$ cat config.mk
export PLATFORM = ihp-sg13g2
export DESIGN_NAME = frame_deframer
export DESIGN_NICKNAME = d
export VERILOG_FILES = /design/src/rtl/frame_deframer.sv
export SDC_FILE = /design/constraint.sdc
export NUM_CORES = 2
export LEC_CHECK = 0
export ABC_CLOCK_PERIOD_IN_PS = 1900
export BUFFER_PORTS_ARGS = -buffer_cell sg13g2_buf_2
export CAP_MARGIN = 20
export CORE_MARGIN = 22
export CORE_UTILIZATION = 55
export CTS_BUF_LIST = sg13g2_buf_16
export DETAILED_ROUTE_END_ITERATION = 16
export PLACE_DENSITY = 0.78
export SLEW_MARGIN = 20
export SYNTH_ARGS = -nofsm -noshare
export SYNTH_HDL_FRONTEND = slang
export SYNTH_SLANG_ARGS = --single-unit
$ cat constraint.sdc
create_clock -name clk -period 1.9 [get_ports clk]
set_input_delay 0.38 -clock clk [delete_from_list [all_inputs] [get_ports clk]]
set_output_delay 0.38 -clock clk [all_outputs]
set_load 0.01 [all_outputs]
$ cat src/rtl/frame_deframer.sv
// Receive-side deframer: delimiter hunt, ESC unstuffing, type and CRC-32 check.
// Delivers the payload over a valid/ready handshake and strobes a confirmation code.
module frame_deframer #(
   parameter int unsigned DATA_SIZE   = 64,
   parameter int unsigned CRC_SIZE    = 4,
   parameter logic [7:0]  FRAME_START = 8'h06,
   parameter logic [7:0]  FRAME_END   = 8'h07,
   parameter logic [7:0]  ESC_VAL     = 8'h14,
   parameter logic [7:0]  ESC_XOR     = 8'h20,
   parameter logic [7:0]  FIRST_FRAME = 8'h10,
   parameter logic [7:0]  LAST_FRAME  = 8'h01,
   parameter logic [7:0]  NORMALNA    = 8'h02,
   parameter logic [7:0]  POJEDYNCZA  = 8'h03,
   parameter logic [7:0]  OKAY        = 8'h05,
   parameter logic [7:0]  ERROR       = 8'h04,
   parameter logic [7:0]  FATAL_ERROR = 8'h08
) (
   input  logic                             clk,
   input  logic                             reset,
   input  logic [7:0]                       rx_data,
   input  logic                             rx_valid,
   output logic                             rx_ready,
   output logic [DATA_SIZE*8-1:0]           fout,
   output logic [$clog2(DATA_SIZE+1)-1:0]   fout_len,
   output logic [7:0]                       fout_type,
   output logic                             fout_valid,
   input  logic                             fout_ready,
   output logic [7:0]                       conf_code,
   output logic                             conf_valid,
   output logic [15:0]                      err_count
);

   localparam int unsigned BufBytes = DATA_SIZE + CRC_SIZE;
   localparam int unsigned CntW     = $clog2(BufBytes + 1);
   localparam int unsigned LenW     = $clog2(DATA_SIZE + 1);
   localparam logic [CntW-1:0] CrcCnt     = CntW'(CRC_SIZE);
   localparam logic [CntW-1:0] CntFull    = CntW'(BufBytes);
   localparam logic [31:0]     CrcPoly    = 32'hEDB88320;
   localparam logic [31:0]     CrcResidue = 32'hDEBB20E3;

   typedef enum logic [2:0] {
      StIdle, StType, StBody, StEsc, StCheck, StHold, StDiscard
   } state_e;

   state_e                  state_q, state_d;
   logic [CntW-1:0]         cnt_q, cnt_d;
   logic [31:0]             crc_q, crc_d;
   logic [BufBytes*8-1:0]   buf_q, buf_d;
   logic [7:0]              type_q, type_d;
   logic [DATA_SIZE*8-1:0]  fout_q, fout_d;
   logic [LenW-1:0]         fout_len_q, fout_len_d;
   logic [7:0]              fout_type_q, fout_type_d;
   logic                    fout_valid_q, fout_valid_d;
   logic [7:0]              conf_code_q, conf_code_d;
   logic                    conf_valid_q, conf_valid_d;
   logic [15:0]             err_count_q, err_count_d;

   logic                    rx_acc;
   logic                    do_start, do_store, do_err, do_fatal, do_ok;
   logic [7:0]              store_byte;
   logic [CntW-1:0]         pay_len;

   function automatic logic [31:0] crc_next(input logic [31:0] crc, input logic [7:0] b);
      logic [31:0] c;
      c = crc ^ {24'h0, b};
      for (int i = 0; i < 8; i++) begin
         c = c[0] ? ((c >> 1) ^ CrcPoly) : (c >> 1);
      end
      return c;
   endfunction

   function automatic logic is_type(input logic [7:0] b);
      return (b == FIRST_FRAME) || (b == LAST_FRAME) || (b == NORMALNA) || (b == POJEDYNCZA);
   endfunction

   always_ff @(posedge clk) begin
      if (reset) begin
         state_q      <= StIdle;
         cnt_q        <= '0;
         crc_q        <= 32'hFFFFFFFF;
         buf_q        <= '0;
         type_q       <= '0;
         fout_q       <= '0;
         fout_len_q   <= '0;
         fout_type_q  <= '0;
         fout_valid_q <= 1'b0;
         conf_code_q  <= '0;
         conf_valid_q <= 1'b0;
         err_count_q  <= '0;
      end else begin
         state_q      <= state_d;
         cnt_q        <= cnt_d;
         crc_q        <= crc_d;
         buf_q        <= buf_d;
         type_q       <= type_d;
         fout_q       <= fout_d;
         fout_len_q   <= fout_len_d;
         fout_type_q  <= fout_type_d;
         fout_valid_q <= fout_valid_d;
         conf_code_q  <= conf_code_d;
         conf_valid_q <= conf_valid_d;
         err_count_q  <= err_count_d;
      end
   end

   always_comb begin
      state_d      = state_q;
      cnt_d        = cnt_q;
      crc_d        = crc_q;
      buf_d        = buf_q;
      type_d       = type_q;
      fout_d       = fout_q;
      fout_len_d   = fout_len_q;
      fout_type_d  = fout_type_q;
      fout_valid_d = fout_valid_q;
      conf_code_d  = conf_code_q;
      conf_valid_d = 1'b0;
      err_count_d  = err_count_q;
      do_start     = 1'b0;
      do_store     = 1'b0;
      do_err       = 1'b0;
      do_fatal     = 1'b0;
      do_ok        = 1'b0;
      store_byte   = rx_data;
      pay_len      = cnt_q - CrcCnt;

      unique case (state_q)
         StIdle: begin
            if (rx_acc && (rx_data == FRAME_START)) do_start = 1'b1;
         end
         StType: begin
            if (rx_acc) begin
               if (rx_data == FRAME_START) begin
                  do_start = 1'b1;
               end else if (is_type(rx_data)) begin
                  type_d  = rx_data;
                  state_d = StBody;
               end else begin
                  do_err  = 1'b1;
                  state_d = StIdle;
               end
            end
         end
         StBody: begin
            if (rx_acc) begin
               if (rx_data == ESC_VAL) begin
                  state_d = StEsc;
               end else if (rx_data == FRAME_END) begin
                  state_d = StCheck;
               end else if (rx_data == FRAME_START) begin
                  do_err   = 1'b1;
                  do_start = 1'b1;
               end else begin
                  do_store = 1'b1;
               end
            end
         end
         StEsc: begin
            if (rx_acc) begin
               if (rx_data == FRAME_START) begin
                  do_err   = 1'b1;
                  do_start = 1'b1;
               end else if ((rx_data == FRAME_END) || (rx_data == ESC_VAL)) begin
                  do_err  = 1'b1;
                  state_d = StDiscard;
               end else begin
                  do_store   = 1'b1;
                  store_byte = rx_data ^ ESC_XOR;
                  state_d    = StBody;
               end
            end
         end
         StCheck: begin
            if ((cnt_q <= CrcCnt) || ((CRC_SIZE == 4) && (crc_q != CrcResidue))) begin
               do_err  = 1'b1;
               state_d = StIdle;
            end else begin
               do_ok   = 1'b1;
               state_d = StHold;
            end
         end
         StHold: begin
            if (fout_ready) begin
               fout_valid_d = 1'b0;
               state_d      = StIdle;
            end
         end
         StDiscard: begin
            if (rx_acc && (rx_data == FRAME_START)) do_start = 1'b1;
         end
         default: state_d = StIdle;
      endcase

      // A store into a full buffer overrides the return-to-BODY taken from ESC.
      if (do_store) begin
         if (cnt_q == CntFull) begin
            do_fatal = 1'b1;
            state_d  = StDiscard;
         end else begin
            for (int i = 0; i < BufBytes; i++) begin
               if (cnt_q == CntW'(i)) buf_d[BufBytes*8-1-8*i -: 8] = store_byte;
            end
            cnt_d = cnt_q + 1'b1;
            crc_d = crc_next(crc_q, store_byte);
         end
      end

      if (do_start) begin
         state_d = StType;
         cnt_d   = '0;
         crc_d   = 32'hFFFFFFFF;
         buf_d   = '0;
      end

      // CRC bytes that fall inside the visible window are masked to zero.
      if (do_ok) begin
         for (int i = 0; i < DATA_SIZE; i++) begin
            fout_d[DATA_SIZE*8-1-8*i -: 8] =
               (CntW'(i) < pay_len) ? buf_q[BufBytes*8-1-8*i -: 8] : 8'h00;
         end
         fout_len_d   = LenW'(pay_len);
         fout_type_d  = type_q;
         fout_valid_d = 1'b1;
         conf_code_d  = OKAY;
         conf_valid_d = 1'b1;
      end

      if (do_err || do_fatal) begin
         conf_code_d  = do_fatal ? FATAL_ERROR : ERROR;
         conf_valid_d = 1'b1;
         if (err_count_q != 16'hFFFF) err_count_d = err_count_q + 16'd1;
      end
   end

   always_comb begin
      rx_ready   = !((state_q == StCheck) || (state_q == StHold));
      rx_acc     = rx_valid && rx_ready;
      fout       = fout_q;
      fout_len   = fout_len_q;
      fout_type  = fout_type_q;
      fout_valid = fout_valid_q;
      conf_code  = conf_code_q;
      conf_valid = conf_valid_q;
      err_count  = err_count_q;
   end

endmodule
# Word-level counts from Yosys, hierarchy flattened
# Index checks and enable logic that the tools add are counted.
# word_totals
ff_bits,1115
inputBits,12
out_inout_bits,554
wordCells,447
# classes
addsub,3
magnitude_cmp,65
eq_ne,79
muxes,126
n_bitwise,12
reduce_logical,86
# op_table
op,n
$mux W8,66
$mux W32,8
$eq A7 B6 Y1 const B,32
$lt A6 B7 Y1 const A,32
$reduce_and A3 Y1,64
$eq A7 B5 Y1 const B,16
$lt A5 B7 Y1 const A,16
$not A13 Y14,8
$eq A7 B4 Y1 const B,8
$lt A4 B7 Y1 const A,8
$mux W3,12
$ne A32 B32 Y1 const B,1
$xor A32 B8 Y32,1
$mux W1,30
$eq A7 B3 Y1 const B,4
$lt A3 B7 Y1 const A,4
$mux W6,4
$pmux W3 S6,1
$add A16 B1 Y16 const B,1
$eq A8 B2 Y1 const B,2
$eq A8 B3 Y1 const B,2
$eq A8 B5 Y1 const B,2
$ne A16 B16 Y1 const B,1
$eq A7 B2 Y1 const B,2
other kinds (26),46

# Logic depth before layout (Yosys ltp)
# logic_depth
word_depth,23
ltp_mapped,13
mapped_depth_nobuf,7

# Least setup slack after synthesis
# OpenSTA, ideal clock, no wires.
# synth_timing
path_kind,input to register
start,input port rx_data[6]
end,register err_count_q[4] (netlist: err_count[4])
setup_time_ps,125
arrival_ps,1636
required_ps,1775
slack_ps,139
stages,11
n_path_buf,4
path_cell_list,buf_4 nor4_2 and4_1 buf_8 nor2_2 a221oi_1 buf_8 a21oi_2 buf_8 a21o_1 a21oi_2
# synth_between
elab_chain_len,10
word_cells_on_any_way,33
cone_classes,eq/ne (7); mux (20); reduce/logical (6)
# synth_lines
item,line,rtl
"start, declared",20,"input logic [7:0] rx_data,"
$eq A8 B5 Y1 / $eq A8 B1 Y1 (equally long branches),73,return (b == FIRST_FRAME) || (b == LAST_FRAME) || (b == NORMALNA) || (b == POJEDYNCZA);
$logic_or A1 B1 Y1 (3 in a row),73,
$mux W1,135,end else if (is_type(rx_data)) begin
$mux W1,133,if (rx_data == FRAME_START) begin
$mux W1,132,if (rx_acc) begin
$pmux W1 S4,127,unique case (state_q)
$logic_or A1 B1 Y1 (*),228,if (do_err || do_fatal) begin
$reduce_and A2 Y1 (no line) (*),n/a,
"end signal, assigned",102,err_count_q <= err_count_d;
"end, declared",56,"logic [15:0] err_count_q, err_count_d;"
# Mark *: on every way between the ends. The rest lies on a longest branch, timed or not.
# A chain may end at the register's enable or synchronous reset.

# Worst setup path in the final report
# layout_timing
start,register crc_q[10]
end,register fout_q[13] (netlist: fout[13])
# layout_between
elab_chain_len,4
# layout_lines
item,line,rtl
"start, declared",47,"logic [31:0] crc_q, crc_d;"
"start signal, assigned",93,crc_q <= crc_d;
$ne A32 B32 Y1,174,if ((cnt_q <= CrcCnt) || ((CRC_SIZE == 4) && (crc_q != CrcResidue))) begin
$logic_or A1 B1 Y1,174,
$mux W1,174,
$mux W1,127,
"end signal, assigned",96,fout_q <= fout_d;
"end, declared",50,"logic [DATA_SIZE*8-1:0] fout_q, fout_d;"
# Every way passes these cells.

==> reports/metrics.csv <==
stage,metric,value,unit
status,status,"complete, but fails checks",
status,violations,"fanout limit, setup timing",
sta,hold_viol_final,0,
logic_synthesis,synth_warnings,1,
sta,max_slew.worst_pin.slew,603,ps
sta,finClkSkew,21.2,ps
grt,grt_usage,0.142,
grt,grt_pass1_wl,343,mm
finish,fin_util,0.723,
floorplanning,boundaryPins,566,
sta,maxSlewViolCount,0,
critical_path,worstReg2RegStart,crc_q[10]$_SDFFE_PP1P_,
critical_path,required,2180,ps
critical_path,cp-end-kind,register,
cts,holdBufCountCts,0,
power_and_ir_drop,power.density,452,nW/um^2
sta,finalCritPeriodShare,1.05,
sta,fmax,0.503,GHz
grt,gr-total-overflow,0,
floorplanning,start_util,0.552,
finish,syn_to_final_growth,31.1,%
finish,finalNonFillerCells,7585,
worst_hold_path,hold_path_depth,4,
floorplanning,dieArea,209000,sq um
worst_hold_path,hp-start,fout_ready,
sta,rsz0062_at_grt,yes,
finish,diodes,0,
logic_synthesis,ys_seq_area_frac,0.580,
run,drv_cap,0,
cts,clkSlewWorstSetupHoldPaths,20,ps
power_and_ir_drop,leakagePower,3960,nW
critical_path,r2r-end,fout[13]$_SDFFE_PP0P_,
critical_path,r2r_cells,12,
finish,fill_cells,6892,
cts,cts_buffers,188,
critical_path,start_kind,register,
sta,hold_slack,274,ps
finish,drive_above_1_share,0.181,
placement,placedCellCount,7332,
floorplanning,die_w,457,microns
floorplanning,n_tap_cell,0,
logic_synthesis,synth_area,93700,sq um
critical_path,path_max_fanout,8,
cts,cts_tree,done,
sta,fanout_violations,1,
power_and_ir_drop,p_total,0.0555,W
route,dr.first_iter.drc_count,3624,
cts,root_buffer,buf_16,
cts,cts.path.max_buffers,4,
route,viasPerCell,6.15,
route,wirelength,248,mm
floorplanning,num_rows,109,
worst_hold_path,min_path_type,primary input to register,
worst_hold_path,min_to,fout_valid$_SDFFE_PP0P_,
grt,grt_max_degree,17,
logic_synthesis,ys_types,38,
route,drc,0,
floorplanning,fp.dieH,457,microns
logic_synthesis,synthFlopType,dfrbpq_1,
cts,h-tree-depth,5,
route,wl_per_cell,32.7,microns
logic_synthesis,syn_area_per_cell,17.1,sq um
critical_path,critPathKind,register to register,
grt,grt_pass1_vias,44200,
logic_synthesis,synthCells,5476,
cts,clock_latency,420,ps
placement,numPortBuffers,560,
sta,setup_violations,27,
route,wl_metal2,128,mm
route,vias,46600,
sta,fin_ws,-87.3,ps
placement,gp_congestion,0.577,
route,metal3_length,101,mm
finish,num-nets-final,7587,
critical_path,critPathArrivalTime,2270,ps
cts,cts.sinks,1110,
grt,antenna_found_initial,0,
route,first_pass_iters,5,
logic_synthesis,synth-seq-cells,1110,
sta,min_period,1990,ps
critical_path,r2r_slack,-90,ps
power_and_ir_drop,ir_drop,12.5,mV
sta,max_slew_margin,0.760,
route,ant_nets,0,
route,wl_metal4,16.9,mm
placement,dp_hpwl,184,mm
floorplanning,coreArea,170000,sq um
## synth_stat cells (8+ instances only)
cell      instances  area (sq um)
a21oi_1         994          9020
buf_1           246          1790
nand3b_1          8           102
o21ai_1         143          1300
nand2_1        1326          9620
buf_2           185          1680
nand2b_1         41           372
mux2_1           24           435
nor2b_1          18           163
buf_4           118          1710
nor3_1           94           853
inv_1            14          76.2
nor2_1          222          1610
and2_1           40           363
a22oi_1          26           282
dfrbpq_1       1110         54400
xnor2_1          77          1120
buf_8            96          2260
nand3_1         609          5520
nand4_1          11           120
nor4_1            8          87.1
## worst max path at each step
stage                                      start                   endpoint
after CTS                  crc_q[5]$_SDFFE_PP1P_     fout[330]$_SDFFE_PP0P_
after global placement                rx_data[0]    buf_q[125]$_SDFFE_PP0P_
after global routing      crc_q[10]$_SDFFE_PP1P_      fout[13]$_SDFFE_PP0P_
after detailed placement   crc_q[9]$_SDFFE_PP1P_     fout[391]$_SDFFE_PP0P_
after floorplan                       rx_data[6]  err_count[4]$_SDFFE_PP0P_
final                     crc_q[10]$_SDFFE_PP1P_      fout[13]$_SDFFE_PP0P_
## report_power, final
group / switching [W] / internal (W)
clock: 0.00751 / 0.0152
sequential: 0.000000924 / 0.0316
combinational: 0.000876 / 0.000318
total: 0.00839 / 0.0471
## layout make-up
cell class | instances | area [sq um] | share of cell area
clock buffers | 199 | 9030 | 0.0735
flip-flops and latches | 1110 | 54400 | 0.443
tie cells | 1115 | 8090 | 0.0659
inverters | 17 | 98.0 | 0.000797
multi-input cells | 3702 | 32500 | 0.265
repair buffers | 1441 | 18700 | 0.152
clock inverters | 1 | 7.26 | 0.0000591
## per-stage QoR
step	area, sq um	setup slack, ps	setup TNS [ps]
after global routing	123000	-171	-26470
final	123000	-87.3	-465
after detailed placement	108000	-335	-99830
after global placement	108000	-277	-72120
after CTS	117000	-0.000666	0
after floorplan	102000	139	0
## flip-flops by register name, indices dropped and copies added (netlist names)
register    count
buf_q         512
fout          512
crc_q          32
err_count      16
fout_type       8
type_q          8
cnt_q           7
fout_len        7
conf_code       3
state_q         3
conf_valid      1
fout_valid      1
## cells in the final DEF (no fill, tap or decap), drive strengths merged
master and n:
a21o 7, a21oi 999, a221oi 3, a22oi 26, and2 40, and3 7
and4 4, buf 1640, dfrbpq 1110, inv 18, mux2 24, nand2 1330
nand2b 41, nand3 609, nand3b 8, nand4 11, nor2 225, nor2b 19
nor3 98, nor4 11, o21ai 143, or2 5, or3 5, or4 3
tiehi 1110, tielo 5, xnor2 77, xor2 7
## critical path, stage by stage (launching register included)
cell and delay, ps:
dfrbpq_2 190, or4_1 220, nor4_2 130, nand4_1 190
buf_4 140, nor4_2 150, buf_8 160, buf_16 90
buf_16 80, buf_16 90, buf_16 70, nand3_1 200
a21oi_1 130
## what timing repair did
| item | CTS | global route |
|---|---|---|
| pin swaps | 22 | 253 |
| setup buffers | 10 | 46 |
| endpoints found under the setup margin | 599 | 690 |
| resized for setup | 17 | 546 |
## routing by layer
metal,vias up,GRT usage,share of wire
Metal5,-,0.00154,0.0042
Metal3,2142,0.212,0.41
Metal2,22100,0.359,0.52
Metal1,22300,-,-
Metal4,50,0.00887,0.068
## kinds of logic (layout without fill, tap and decap cells)
| group | Yosys count | after routing | synth area share |
|---|---|---|---|
| flip-flops | 1110 | 1110 | 0.580 |
| buffers and inverters | 662 | 1658 | 0.0804 |
| XOR/XNOR | 84 | 84 | 0.0130 |
| AND/OR/NAND/NOR | 2416 | 2416 | 0.206 |
| other | 2 | 1115 | 0.000155 |
| multiplexers | 24 | 24 | 0.00465 |
| AO/OA/AOI/OAI | 1178 | 1178 | 0.115 |
Note: power is estimated with default switching activity, not from simulation.
